===== src/rtl/uart_bus_slave.sv =====
// Memory-mapped UART bus responder: DATA / COUNT / STATUS registers in a 16-byte window,
// with RX and TX byte FIFOs between the system bus and the serial cores.
module uart_bus_slave #(
  parameter int                    ADDR_WIDTH = 32,
  parameter int                    DATA_WIDTH = 32,
  parameter logic [ADDR_WIDTH-1:0] BASE_ADDR  = 32'hc0000000,
  parameter int                    FIFO_DEPTH = 8,
  parameter int                    DATA_BITS  = 8
) (
  input  logic                  clk,
  input  logic                  n_rst,
  input  logic                  i_en,
  input  logic                  i_rnw,
  input  logic [ADDR_WIDTH-1:0] i_addr,
  input  logic [DATA_WIDTH-1:0] i_wdata,
  output logic [DATA_WIDTH-1:0] o_rdata,
  output logic                  o_data_valid,
  output logic                  o_busy,
  input  logic                  i_rx_valid,
  input  logic [DATA_BITS-1:0]  i_rx_data,
  output logic                  o_tx_valid,
  output logic [DATA_BITS-1:0]  o_tx_data,
  input  logic                  i_tx_ready
);

  localparam int AW = $clog2(FIFO_DEPTH);
  localparam int CW = AW + 1;

  typedef enum logic {IDLE, RESP} state_t;
  state_t state_reg, state_next;

  logic [DATA_BITS-1:0]  rx_mem [FIFO_DEPTH];
  logic [DATA_BITS-1:0]  tx_mem [FIFO_DEPTH];
  logic [AW-1:0]         rx_rd_ptr_reg, rx_wr_ptr_reg, tx_rd_ptr_reg, tx_wr_ptr_reg;
  logic [CW-1:0]         rx_cnt_reg, rx_cnt_next, tx_cnt_reg, tx_cnt_next;
  logic                  rxovr_reg, rxovr_next, txdrop_reg, txdrop_next;
  logic [DATA_WIDTH-1:0] rdata_reg, rd_val;

  logic       hit, accept, rx_empty, rx_full, tx_empty, tx_full;
  logic       rx_push, rx_pop, tx_push, tx_pop, tx_push_req, status_wr;
  logic [1:0] offset;
  logic       unused_wdata;

  assign hit    = (i_addr >= BASE_ADDR) && ((i_addr - BASE_ADDR) < ADDR_WIDTH'(16));
  assign offset = i_addr[3:2];
  assign accept = (state_reg == IDLE) && i_en && hit;

  assign rx_empty = (rx_cnt_reg == '0);
  assign rx_full  = (rx_cnt_reg == CW'(FIFO_DEPTH));
  assign tx_empty = (tx_cnt_reg == '0);
  assign tx_full  = (tx_cnt_reg == CW'(FIFO_DEPTH));

  // A pop in the same cycle frees the slot, so a push into a full FIFO still lands.
  assign rx_pop      = accept && i_rnw && (offset == 2'd0) && !rx_empty;
  assign rx_push     = i_rx_valid && (!rx_full || rx_pop);
  assign tx_pop      = !tx_empty && i_tx_ready;
  assign tx_push_req = accept && !i_rnw && (offset == 2'd0);
  assign tx_push     = tx_push_req && (!tx_full || tx_pop);
  assign status_wr   = accept && !i_rnw && (offset == 2'd2);

  assign unused_wdata = ^i_wdata;

  // Set beats a same-cycle write-1-to-clear.
  assign rxovr_next  = (i_rx_valid && rx_full && !rx_pop) ||
                       (rxovr_reg && !(status_wr && i_wdata[2]));
  assign txdrop_next = (tx_push_req && tx_full && !tx_pop) ||
                       (txdrop_reg && !(status_wr && i_wdata[3]));

  always_comb begin
    rx_cnt_next = rx_cnt_reg;
    case ({rx_push, rx_pop})
      2'b10:   rx_cnt_next = rx_cnt_reg + CW'(1);
      2'b01:   rx_cnt_next = rx_cnt_reg - CW'(1);
      default: rx_cnt_next = rx_cnt_reg;
    endcase
    tx_cnt_next = tx_cnt_reg;
    case ({tx_push, tx_pop})
      2'b10:   tx_cnt_next = tx_cnt_reg + CW'(1);
      2'b01:   tx_cnt_next = tx_cnt_reg - CW'(1);
      default: tx_cnt_next = tx_cnt_reg;
    endcase
  end

  always_comb begin
    rd_val = '0;
    case (offset)
      2'd0: if (!rx_empty) rd_val[DATA_BITS-1:0] = rx_mem[rx_rd_ptr_reg];
      2'd1: begin
        rd_val[CW-1:0]   = rx_cnt_reg;
        rd_val[8+CW-1:8] = tx_cnt_reg;
      end
      2'd2:    rd_val[3:0] = {txdrop_reg, rxovr_reg, tx_full, rx_empty};
      default: rd_val = '0;
    endcase
  end

  always_ff @(posedge clk) begin
    if (rx_push) rx_mem[rx_wr_ptr_reg] <= i_rx_data;
    if (tx_push) tx_mem[tx_wr_ptr_reg] <= i_wdata[DATA_BITS-1:0];
  end

  always_ff @(posedge clk or negedge n_rst) begin
    if (!n_rst) begin
      rx_rd_ptr_reg <= '0;
      rx_wr_ptr_reg <= '0;
      tx_rd_ptr_reg <= '0;
      tx_wr_ptr_reg <= '0;
      rx_cnt_reg    <= '0;
      tx_cnt_reg    <= '0;
      rxovr_reg     <= 1'b0;
      txdrop_reg    <= 1'b0;
      rdata_reg     <= '0;
    end else begin
      if (rx_push) rx_wr_ptr_reg <= rx_wr_ptr_reg + AW'(1);
      if (rx_pop)  rx_rd_ptr_reg <= rx_rd_ptr_reg + AW'(1);
      if (tx_push) tx_wr_ptr_reg <= tx_wr_ptr_reg + AW'(1);
      if (tx_pop)  tx_rd_ptr_reg <= tx_rd_ptr_reg + AW'(1);
      rx_cnt_reg <= rx_cnt_next;
      tx_cnt_reg <= tx_cnt_next;
      rxovr_reg  <= rxovr_next;
      txdrop_reg <= txdrop_next;
      if (accept) rdata_reg <= i_rnw ? rd_val : '0;
    end
  end

  always_ff @(posedge clk or negedge n_rst) begin
    if (!n_rst) state_reg <= IDLE;
    else        state_reg <= state_next;
  end

  always_comb begin
    state_next = state_reg;
    case (state_reg)
      IDLE:    if (accept) state_next = RESP;
      RESP:    state_next = IDLE;
      default: state_next = IDLE;
    endcase
  end

  always_comb begin
    o_busy       = (state_reg == RESP);
    o_data_valid = (state_reg == RESP);
  end

  assign o_rdata    = rdata_reg;
  assign o_tx_valid = !tx_empty;
  assign o_tx_data  = tx_empty ? '0 : tx_mem[tx_rd_ptr_reg];

endmodule


===== config.mk =====
export PLATFORM = asap7
export DESIGN_NAME = uart_bus_slave
export DESIGN_NICKNAME = d
export VERILOG_FILES = /design/src/rtl/uart_bus_slave.sv
export SDC_FILE = /design/constraint.sdc
export NUM_CORES = 1
export LEC_CHECK = 0
export ABC_AREA = 1
export ABC_CLOCK_PERIOD_IN_PS = 330
export BUFFER_PORTS_ARGS = -buffer_cell BUFx2_ASAP7_75t_R
export CAP_MARGIN = 10
export CORE_UTILIZATION = 40
export CORNER = BC
export CTS_BUF_LIST = BUFx8_ASAP7_75t_R
export CTS_CLUSTER_DIAMETER = 8
export DETAILED_ROUTE_END_ITERATION = 10
export GPL_TIMING_DRIVEN = 0
export SYNTH_ARGS = -nofsm -noshare
export SYNTH_HDL_FRONTEND = slang
export SYNTH_SLANG_ARGS = --single-unit

===== constraint.sdc =====
# times in ps, capacitances in fF
create_clock -name clk -period 330 [get_ports clk]
set_input_delay 49.5 -clock clk [delete_from_list [all_inputs] [get_ports clk]]
set_output_delay 49.5 -clock clk [all_outputs]
set_load 2 [all_outputs]

After elaboration in Yosys (flattened, before gate mapping)
Memory sizes are Yosys's and may differ from the RTL's.
Cells that the tools add are included.

word-level totals
  bits in registers = 55
  latch bits = 0
  RAM bits = 128
  ROM bits = 0
  input bits = 78
  output and inout port bits = 43
  word-level logic and storage cells = 84
  memories = 2

memories
  name    depth  width  rd ports  clocked after memory_dff  wr ports  RTL line  source
  rx_mem  8      8      1         0                         1         32        logic [DATA_BITS-1:0] rx_mem [FIFO_DEPTH];
  tx_mem  8      8      1         0                         1         33        logic [DATA_BITS-1:0] tx_mem [FIFO_DEPTH];

cells by class
  add/sub/neg operators = 9
  multiply operators = 0
  divide/modulo/power cells = 0
  magnitude comparators = 2
  eq/ne operators = 8
  shift operators = 0
  mux-type cells = 14
  bitwise operators = 1
  reductions and logical operators = 38

operator list
  kind                                                         count
  greater-or-equal comparator 32 bit, second input constant    1
  less-than comparator 32 x 5 -> 1 bit, second input constant  1
  subtractor 32 bit, second input constant                     1
  logical AND 1 bit                                            20
  2-to-1 mux 8 bit                                             2
  case mux 4 bit (2 select lines)                              2
  adder 3 x 1 -> 3 bit, second input constant                  4
  2-to-1 mux 12 bit                                            1
  case mux 4 bit (3 select lines)                              1
  zero test 1 bit                                              9
  adder 4 x 1 -> 4 bit, second input constant                  2
  equality test 4 bit, second input constant                   2
  zero test 4 bit                                              2
  2-to-1 mux 4 bit                                             2
  subtractor 4 x 1 -> 4 bit, second input constant             2
  equality test 2 x 1 -> 1 bit, second input constant          3
  equality test 2 bit, second input constant                   3
  2-to-1 mux 1 bit                                             5
  logical OR 1 bit                                             4
  nonzero test 2 bit                                           2
  zero test 2 bit                                              1
  case mux 1 bit (2 select lines)                              1
  NOT 1 bit                                                    1

Depth between registers and ports, before layout
Gate-level depths: netlist of the first run.

  word-level depth = 11
  gate-level depth with buffers = 14
  gate-level depth less buffers = 14

Worst setup path before layout of the first run
OpenSTA, ideal clock, no wires.

  path type = input port to flip-flop
  start point = input i_addr[30]
  end point = register tx_cnt_reg[2]
  setup time = 5.8 ps
  arrival = 240.9 ps
  required time = 324.2 ps
  slack = 83.3 ps
  stages = 14
  buffers on the path = 0
  cell sequence = INVx2 NOR2x1 NAND2x1 NOR2x1 NAND2x1 NOR2x2 NAND3x2 NAND2x1 INVx1 FAx1 NAND2x1 INVx1 OAI21x1 NAND2x1

between the ends
  longest elaborated chain between the ends = 9
  elaborated cells on any way between the ends = 12
  classes of those cells = add/sub: 1; order compare: 2; eq/ne: 2; mux: 1; reduce/logical: 6

ends and longest elaborated chain
  element                                                                RTL line  source
  from (decl)                                                            14        input logic [ADDR_WIDTH-1:0] i_addr,
  subtractor 32 bit                                                      44        assign hit = (i_addr >= BASE_ADDR) && ((i_addr - BASE_ADDR) < ADDR_WIDTH'(16));
  less-than comparator 32 x 5 -> 1 bit                                   44
  logical AND 1 bit *                                                    44
  logical AND 1 bit *                                                    46        assign accept = (state_reg == IDLE) && i_en && hit;
  logical AND 1 bit * (2 in series)                                      57        assign tx_push_req = accept && !i_rnw && (offset == 2'd0);
  logical AND 1 bit *                                                    58        assign tx_push = tx_push_req && (!tx_full || tx_pop);
  equality test 2 x 1 -> 1 bit or equality test 2 bit (tied branches)    77        case ({tx_push, tx_pop})
  case mux 4 bit (2 select lines) or nonzero test 2 bit (tied branches)  --
  to (signal assigned)                                                   119       tx_cnt_reg <= tx_cnt_next;
  to (decl)                                                              35        logic [CW-1:0] rx_cnt_reg, rx_cnt_next, tx_cnt_reg, tx_cnt_next;

Mark *: on every way between the ends. The rest lies on a longest branch, timed or not.
A chain may end at the register's enable or synchronous reset.

Worst setup path after layout of the first run
  start point = register tx_rd_ptr_reg[0]
  end point = output o_tx_data[5]

between the ends
  longest elaborated chain between the ends = 2

ends and longest elaborated chain
  element                  RTL line  source
  from (decl)              34        logic [AW-1:0] rx_rd_ptr_reg, rx_wr_ptr_reg, tx_rd_ptr_reg, tx_wr_ptr_reg;
  from (signal assigned)   117       if (tx_pop) tx_rd_ptr_reg <= tx_rd_ptr_reg + AW'(1);
  memory read (8 x 8 bit)  --
  2-to-1 mux 8 bit         147       assign o_tx_data = tx_empty ? '0 : tx_mem[tx_rd_ptr_reg];
  to (decl)                22        output logic [DATA_BITS-1:0] o_tx_data,

No other way between the ends.

==> results of run 1 <==
-- layout make-up --
cell class	instances	area, sq um
Timing Repair Buffer	66	4.81
Tie cell	55	2.41
Buffer	73	5.74
Clock buffer	17	2.97
Multi-Input combinational cell	664	73.2
Inverter	188	8.30
Fill cell	1830	187
Tap cell	136	3.97
Sequential cell	163	50.6
Clock inverter	15	0.991
-- stage by stage --
step,area [sq um],utilization,setup slack [ps],std cells,power [mW]
4_1_cts,153,0.450,20.9,1377,2.43
5_1_grt,153,0.450,12.1,1377,2.49
6_report,153,0.450,24.2,1377,2.41
3_3_place_gp,149,0.438,55.4,1345,1.90
2_1_floorplan,140,-,83.3,1143,1.81
3_5_place_dp,149,0.438,54.1,1345,1.90
-- kinds of logic after synthesis --
group                      share of synthesized area
and+or+nand+nor                                0.272
DFF                                            0.367
AOI/OAI and AO/OA                              0.240
xor gates and xnor gates                      0.0151
adders and majority gates                    0.00391
buffers and inverters                          0.102
other                                       0.000634
-- routing by layer --
metal,GRT usage,share of wire,vias up
M5,0.0267,0.036,0
M7,0,0,-
M1,-,-,3707
M6,0,0,0
M2,0.188,0.41,4974
M4,0.0169,0.046,100
M3,0.171,0.51,307
-- power by group --
part	internal, mW	switching, mW	leakage [nW]
combinational	0.278	0.544	62.8
sequential	0.982	0.0689	24.1
clock	0.252	0.286	3.21
total	1.51	0.900	90.1
-- worst paths after layout --
| path | from | slack [ps] | to |
|---|---|---|---|
| setup / recovery | tx_rd_ptr_reg[0]$_DFFE_PN0P_ | 24 | o_tx_data[5] |
| hold / removal | i_rx_valid | 16 | rxovr_reg$_DFF_PN0_ |
| hold reg to reg | o_rdata[5]$_DFFE_PN0P_ | 38 | o_rdata[5]$_DFFE_PN0P_ |
| max in group asynchronous | n_rst | 281 | o_rdata[7]$_DFFE_PN0P_ |
| min in group asynchronous | n_rst | 20 | tx_cnt_reg[3]$_DFFE_PN0P_ |
| setup reg to reg | o_busy$_DFF_PN0_ | 68 | tx_cnt_reg[2]$_DFFE_PN0P_ |
-- layout by cell type (no fill, tap or decap), drive strengths merged --
master and n:
AO221 24, OAI22 4, DFFASRHQN 35, TIEHI 35, OAI21 141, NAND2 161, BUF 156, NAND3 72
AOI21 12, MAJ 1, INV 203, NOR3 3, XOR2 13, OA21 13, OR4 2, NOR2 81
OR2 2, AO32 6, AO22 2, FA 2, AO21 88, DFFHQN 128, OR5 1, AND2 9
AND3 18, AND4 1, TIELO 20, AOI22 8
==> reports/qor.txt, run 1 <==
Vias/cell -> 6.60
Largest net degree at the start of global routing -> 36
Core Box Area -> 340 sq um
Fin crit period -> 306 ps
Area share of the largest cell type after synthesis -> 0.271
Crit start category -> flip-flop
Post-synth top cells -> 184 x INVx1, 147 x NAND2x1, 141 x OAI21x1
Final slew viol count -> 0
Outcome -> completed
ANT nets after route -> 0
Setup bufs post-CTS -> 0
Starting density of the core -> 0.406
Critical Path Stages -> 8
Unrepaired setup endpoints after global routing -> no
CTS tree -> built
Final Setup Violations -> 0
Pin slew with the least headroom to its limit -> 132 ps
Most common cell on crit path -> BUFx2
Width of the die -> 20.6 um
TritonRoute pass-1 iters -> 6
Vias in the first global route -> 8,597
Worst hold slack -> 15.9 ps
Fin Setup TNS -> 0 ps
Slew headroom -> 0.586
Clock Skews -> 5.98 ps
Leakage power -> 90.1 nW
Hold path depth -> 2
Crit-path cells -> BUFx2, INVx1, NOR2x1, BUFx2, AO21x1, AO221x1, AND3x1, BUFx2
Num CTS Buffers -> 17
Worst Path Max Fanout -> 10
CP peak stage delay -> 39 ps
M4 WL -> 130 um
GR Overflow Total -> 0
Buf/Inv on CP -> 4
Mapped cell area -> 138 sq um
Synth async-reset ratio -> 0.215
Skew-Pair Late Insertion Delay -> 53 ps
Area Overhead vs Synth -> 10.9%
Hold buffers post-CTS -> 0
WL/cell -> 2.04 um
DRC violations left -> 0
Max IR drop VDD -> 5.29 mV
GRT Util Overall -> 0.0830
Critical path type -> flip-flop to output pin
Max Freq -> 3270 MHz
Syn_area_per_cell -> 0.127 sq um
Critical Path RT -> 281 ps
Routed WL -> 2800 um
Ant. Diodes -> 0
Cells after Synth -> 1,090
Crit. End Element -> output pin
R2R cell count -> 13
Top cell type by total area after synthesis -> DFFHQNx1
Pwr/cell area -> 15,800 nW/um^2
DP Wirelength -> 2120 um
Dominant cells by area after synthesis -> DFFHQNx1 27%, OAI21x1 12%, DFFASRHQNx1 9.6%
Clock root buffer -> BUFx8
H-tree depth -> 4
Delay-heaviest family, CP -> buffers and inverters
Period utilization -> 0.927
I/O pin count -> 121
Routed M2 length -> 1150 um
Clk slew on worst S/H paths -> 17 ps
Gpl congestion -> 0.559
First-pass GRT wire length -> 4430 um
CTS Sinks -> 163
Seq/Total Area, Yosys -> 0.367
Synthesized flop and latch total -> 163
Port bufs -> 66
Cell variety after synth -> 37
Layout net count -> 1,308
Die height -> 20.6 um
1st-iter DRT viols -> 178
Fin. Hold Viols -> 0
Hold Path Class -> primary input to flip-flop
Primary FF master, synth -> DFFHQNx1
Max-cap violations -> 0
Fraction of layout cells with a size suffix above 1 -> 0.182
Row cnt -> 68
Clock Path Buffers -> 2
Arr. time, crit path -> 256 ps
M3 Wirelength -> 1420 um
Quantity of gates resized following cts -> 0
Most common cell in the netlist -> INVx1
Die area -> 423 sq um
Yosys Warn Count -> 1
Vias -> 9,088
Critical-path cell with the highest stage delay -> DFFASRHQNx1
Note: power is estimated with default switching activity, not from simulation.
==> inputs of run 2 (changes only) <==
--- a/config.mk
+++ b/config.mk
@@ -6,7 +6,7 @@
 export NUM_CORES = 1
 export LEC_CHECK = 0
 export ABC_AREA = 1
-export ABC_CLOCK_PERIOD_IN_PS = 330
+export ABC_CLOCK_PERIOD_IN_PS = 351
 export BUFFER_PORTS_ARGS = -buffer_cell BUFx2_ASAP7_75t_R
 export CAP_MARGIN = 10
 export CORE_UTILIZATION = 40
@@ -15,6 +15,7 @@
 export CTS_CLUSTER_DIAMETER = 8
 export DETAILED_ROUTE_END_ITERATION = 10
 export GPL_TIMING_DRIVEN = 0
+export REMOVE_ABC_BUFFERS = 1
 export SYNTH_ARGS = -nofsm -noshare
 export SYNTH_HDL_FRONTEND = slang
 export SYNTH_SLANG_ARGS = --single-unit
==> constraint.sdc (replaced) <==
# times in ps, capacitances in fF
create_clock -name clk -period 351 [get_ports clk]
set_input_delay 52.65 -clock clk [delete_from_list [all_inputs] [get_ports clk]]
set_output_delay 52.65 -clock clk [all_outputs]
set_load 2 [all_outputs]
==> run 2 against run 1 <==
Design area down 2.3%. Register-to-register slack worse by 54 ps. Hold slack better by 4.0 ps. Non-clock buffer count down 62. Critical endpoint is now tx_mem[7][0]$_DFFE_PP_.
==> reports/qor.txt, run 2 (synthesized netlist as in run 1, its figures left out) <==
Total power -> 2.27 mW
Fin crit period -> 337 ps
Clock Skews -> 4.33 ps
Finished Layout Cells -> 1,319
Fraction of layout cells with a size suffix above 1 -> 0.145
Port bufs -> 74
Ant. Diodes -> 0
Pwr/cell area -> 15,200 nW/um^2
Most common cell on crit path -> NAND2x1
Unrepaired setup endpoints after global routing -> yes
Delay-heaviest family, CP -> simple AND/OR/NAND/NOR gates
DRC violations left -> 0
Arr. time, crit path -> 376 ps
Routed WL -> 2750 um
Layout net count -> 1,250
Final Setup Violations -> 0
Critical-path cell with the highest stage delay -> NAND2x1
Clock root buffer -> BUFx8
Max Freq -> 2970 MHz
Clock Path Buffers -> 2
Commonest non-fill, non-tap cell in the layout -> INVx1
Pre-CTS WS -> -61.3 ps
Gpl congestion -> 0.553
Outcome -> completed
Skew-Pair Late Insertion Delay -> 50 ps
Row cnt -> 68
I/O pin count -> 121
Cells after DPL -> 1,280
Final slew viol count -> 0
Starting density of the core -> 0.406
CTS tree -> built
Vias in the first global route -> 8,371
Max IR drop VDD -> 4.47 mV
DP Wirelength -> 1800 um
Final WS setup -> 13.8 ps
Period utilization -> 0.961
Fin Setup TNS -> 0 ps
Hold Path Class -> primary input to async pin
Final Cell Area -> 149 sq um
Crit-path cells -> AND2x2, NAND2x1, NOR2x1, NAND2x1, NOR2x2, NAND3x2, NOR3x2, NAND2x1, NAND2x1, NAND2x1
GRT Util Overall -> 0.0792
Leakage power -> 85.9 nW
Worst hold slack -> 19.9 ps
Area Overhead vs Synth -> 8.32%
Worst Path Max Fanout -> 25
Most frequent cells in the layout -> 186 x INVx1, 149 x NAND2x1, 141 x OAI21x1
Fin. Hold Viols -> 0
Vias/cell -> 6.87
Die height -> 20.6 um
Area post-placement -> 144 sq um
WL/cell -> 2.08 um
Crit. End Element -> flip-flop
Buf/Inv on CP -> 0
Critical path type -> flip-flop to flip-flop
H-tree depth -> 4
1st-iter DRT viols -> 195
GR Overflow Total -> 0
CTS Sinks -> 163
Pin slew with the least headroom to its limit -> 210 ps
Slew headroom -> 0.344
TritonRoute pass-1 iters -> 4
Vias -> 9,055
Reg2Reg Setup Slack -> 14 ps
Width of the die -> 20.6 um
First-pass GRT wire length -> 4250 um
Core Box Area -> 340 sq um
Critical Path RT -> 390 ps
Largest net degree at the start of global routing -> 36
ANT nets after route -> 0
Clk slew on worst S/H paths -> 14 ps
Num CTS Buffers -> 17
CP peak stage delay -> 63 ps
Die area -> 423 sq um
Crit start category -> flip-flop
Max-cap violations -> 0
Final core occ -> 0.439
==> run 2: cell count changes in the layout (fill, tap and decap cells not counted), moves of 2 or more <==
| cell | change |
|---|---|
| NOR2x1 | -2 |
| BUFx6f | -2 |
| NOR2x2 | +2 |
| INVx3 | -2 |
| BUFx3 | -3 |
| NAND2x1 | +2 |
| INVx2 | +2 |
| BUFx2 | -54 |
| BUFx4f | -3 |
| INVx1 | -4 |
==> run 2: cell type report <==
type	instances	area, sq um
clock inverters	14	1.31
flip-flops and latches	163	50.6
clock buffers	18	3.15
tie cells	55	2.41
well taps	136	3.97
repair buffers	77	5.72
multi-input cells	668	73.9
fillers	1776	191
inverters	188	8.31
==> run 2: repair_timing <==
action                     CTS  global route
gates resized for setup      1             3
setup endpoints to repair   56            87
gates cloned                 2             2
hold buffers                 0             0
setup buffers                3             0
pin swaps                    2             2
==> run 2: final timing paths <==
| path | from | end | depth (start not counted) |
|---|---|---|---|
| max in group asynchronous | n_rst | o_rdata[5]$_DFFE_PN0P_ | 1 |
| hold reg to reg | o_rdata[7]$_DFFE_PN0P_ | o_rdata[7]$_DFFE_PN0P_ | 1 |
| setup / recovery | o_busy$_DFF_PN0_ | tx_mem[7][0]$_DFFE_PP_ | 10 |
| hold / removal | n_rst | o_rdata[8]$_DFFE_PN0P_ | 1 |
| setup reg to reg | o_busy$_DFF_PN0_ | tx_mem[7][0]$_DFFE_PP_ | 10 |
| min in group clk | i_rx_valid | rxovr_reg$_DFF_PN0_ | 2 |
==> run 2: worst reg2reg max path: stages, from the launching register on <==
cell and delay (ps):
DFFASRHQNx1 51, AND2x2 21, NAND2x1 9, NOR2x1 9, NAND2x1 12, NOR2x2 32, NAND3x2 43, NOR3x2 55
NAND2x1 69, NAND2x1 16, NAND2x1 11
==> run 2: per-layer routing <==
layer  global-route usage  wire [um]  vias to the layer above
M1                      -          -                     3598
M2                  0.174       1090                     5005
M3                  0.168       1420                      355
M4                 0.0178        150                       95
M5                 0.0237         93                        2
M6                      0          0                        0
M7                      0          0                        -
==> run 2: where the power goes <==
part | total [mW] | internal [mW] | switching [mW]
logic | 0.743 | 0.242 | 0.501
clock network | 0.534 | 0.253 | 0.281
registers | 0.995 | 0.923 | 0.0713
==> inputs of run 3 (changes only) <==
--- a/config.mk
+++ b/config.mk
@@ -9,6 +9,7 @@
 export ABC_CLOCK_PERIOD_IN_PS = 351
 export BUFFER_PORTS_ARGS = -buffer_cell BUFx2_ASAP7_75t_R
 export CAP_MARGIN = 10
+export CORE_ASPECT_RATIO = 0.8
 export CORE_UTILIZATION = 40
 export CORNER = BC
 export CTS_BUF_LIST = BUFx8_ASAP7_75t_R
==> run 3 against run 2 <==
Via count rose by 0.21%. Utilization fell by 0.18 points. Largest cell class unchanged. First-iteration DRC count fell by 18%. Critical path type unchanged. Fmax rose by 0.34%. Design area fell by 0.24%.
==> reports/qor.txt, run 3 (synthesized netlist as in run 1, its figures left out) <==
Die height -> 18.6 um
Fin crit period -> 336 ps
Area Overhead vs Synth -> 8.06%
Num CTS Buffers -> 17
Largest net degree at the start of global routing -> 36
Pre-CTS WS -> -61.3 ps
Hold buffers post-CTS -> 0
Int Pwr -> 1.41 mW
TritonRoute pass-1 iters -> 4
Critical path type -> flip-flop to flip-flop
Ant. Diodes -> 0
Arr. time, crit path -> 374 ps
Leakage power -> 86.5 nW
DP Wirelength -> 1830 um
Clk slew on worst S/H paths -> 14 ps
Row cnt -> 61
Worst Path Max Fanout -> 18
Sequential Power Share -> 0.440
Finished Layout Cells -> 1,306
Critical-path cell with the highest stage delay -> NAND2x2
Crit start category -> flip-flop
Max IR drop VDD -> 5.28 mV
Clock Skews -> 4.30 ps
Vias in the first global route -> 8,272
Most common cell on crit path -> NAND2x1
1st-iter DRT viols -> 159
Max Freq -> 2980 MHz
Hold Path Class -> primary input to async pin
Critical Path RT -> 389 ps
Max-cap violations -> 0
Slew headroom -> 0.342
CTS Sinks -> 163
Fillers -> 1,753
Sw power -> 0.855 mW
CTS tree -> built
WL/cell -> 2.15 um
Cells after DPL -> 1,266
Clock root buffer -> BUFx8
H-tree depth -> 4
Clock share of power -> 0.230
Fraction of layout cells with a size suffix above 1 -> 0.145
Sw Ratio -> 0.378
Final Cell Area -> 149 sq um
Clock Path Buffers -> 2
Fin. Hold Viols -> 0
Most frequent cells in the layout -> 185 x INVx1, 149 x NAND2x1, 141 x OAI21x1
Period utilization -> 0.957
Core Box Area -> 341 sq um
Area post-placement -> 143 sq um
Commonest non-fill, non-tap cell in the layout -> INVx1
Delay-heaviest family, CP -> simple AND/OR/NAND/NOR gates
I/O pin count -> 121
Final Setup Violations -> 0
Final core occ -> 0.437
Vias/cell -> 6.95
Final WS setup -> 15.0 ps
Die area -> 423 sq um
Critical R2R Capture -> tx_mem[2][2]$_DFFE_PP_
Outcome -> completed
FF-to-FF Start -> o_busy$_DFF_PN0_
First-pass GRT wire length -> 4330 um
Port bufs -> 74
Width of the die -> 22.8 um
Routed WL -> 2810 um
GR Overflow Total -> 0
CP peak stage delay -> 51 ps
Starting density of the core -> 0.405
Final slew viol count -> 0
ANT nets after route -> 0
Total power -> 2.26 mW
Layout net count -> 1,251
Crit. End Element -> flip-flop
Logic gate share of total power -> 0.330
R2R cell count -> 10
Vias -> 9,074
Skew-Pair Late Insertion Delay -> 50 ps
Reg2Reg Setup Slack -> 15 ps
GRT Util Overall -> 0.0813
Pwr/cell area -> 15,200 nW/um^2
Gpl congestion -> 0.539
DRC violations left -> 0
Buf/Inv on CP -> 0
Unrepaired setup endpoints after global routing -> no
Pin slew with the least headroom to its limit -> 211 ps
Crit-path cells -> AND2x2, NAND2x1, NOR2x1, NAND2x1, NOR2x2, NAND3x2, NOR3x2, NAND2x2, NAND2x1, NAND2x1
[run 3: worst max path at each step]
stage / startpoint / end / slack [ps] / cells past startpoint
final: o_busy$_DFF_PN0_ / tx_mem[2][2]$_DFFE_PP_ / 15 / 10
after global routing: o_busy$_DFF_PN0_ / tx_mem[7][5]$_DFFE_PP_ / 4 / 10
after CTS: o_busy$_DFF_PN0_ / tx_mem[7][5]$_DFFE_PP_ / 0.7 / 9
after detailed placement: i_addr[30] / tx_mem[3][6]$_DFFE_PP_ / -61 / 12
after global placement: i_addr[30] / tx_mem[3][0]$_DFFE_PP_ / -57 / 12
after floorplan: i_addr[30] / tx_mem[3][0]$_DFFE_PP_ / 6 / 11
[run 3: final cells by class]
class	instances	area (sq um)	share of cell area
Tap cell	122	3.56	0.0239
Timing Repair Buffer	78	6.21	0.0417
Multi-Input combinational cell	668	73.8	0.495
Clock inverter	15	1.17	0.00783
Sequential cell	163	50.6	0.339
Clock buffer	17	2.97	0.0200
Inverter	188	8.31	0.0558
Tie cell	55	2.41	0.0161
[run 3: worst reg2reg max path, delay by kind of cell (launching register included)]
kind	cells	stage delay, ps
flops	1	50
simple gates	10	275
[run 3: metal layers]
metal	GRT usage	wire [um]
M2	0.212	1270
M3	0.150	1270
M4	0.0191	199
M5	0.0182	63
M6	0	0
M7	0	0
[run 3: power groups by stage]
stage	Clock, mW	Sequential (mW)	Combinational [mW]
after detailed placement	0	1.02	0.745
after global routing	0.550	1.00	0.786
after floorplan	0	1.01	0.652
final	0.520	0.995	0.746
after global placement	0	1.02	0.738
after CTS	0.529	0.996	0.747
[run 3: stage by stage]
| stage | TNS, ps | hold WS [ps] |
|---|---|---|
| 2_1_floorplan | 0 | 35.7 |
| 3_3_place_gp | -2899 | 38.3 |
| 3_5_place_dp | -2989 | 38.6 |
| 4_1_cts | 0 | 22.7 |
| 5_1_grt | 0 | 23.0 |
| 6_report | 0 | 24.7 |
[run 3: repair_timing]
action | 4_1_cts | 5_1_grt
resized for setup | 1 | 2
setup endpoints to repair | 58 | 45
gates cloned | 3 | 1
setup buffers | 2 | 0
pin swaps | 3 | 1
hold endpoints to repair | 0 | 0
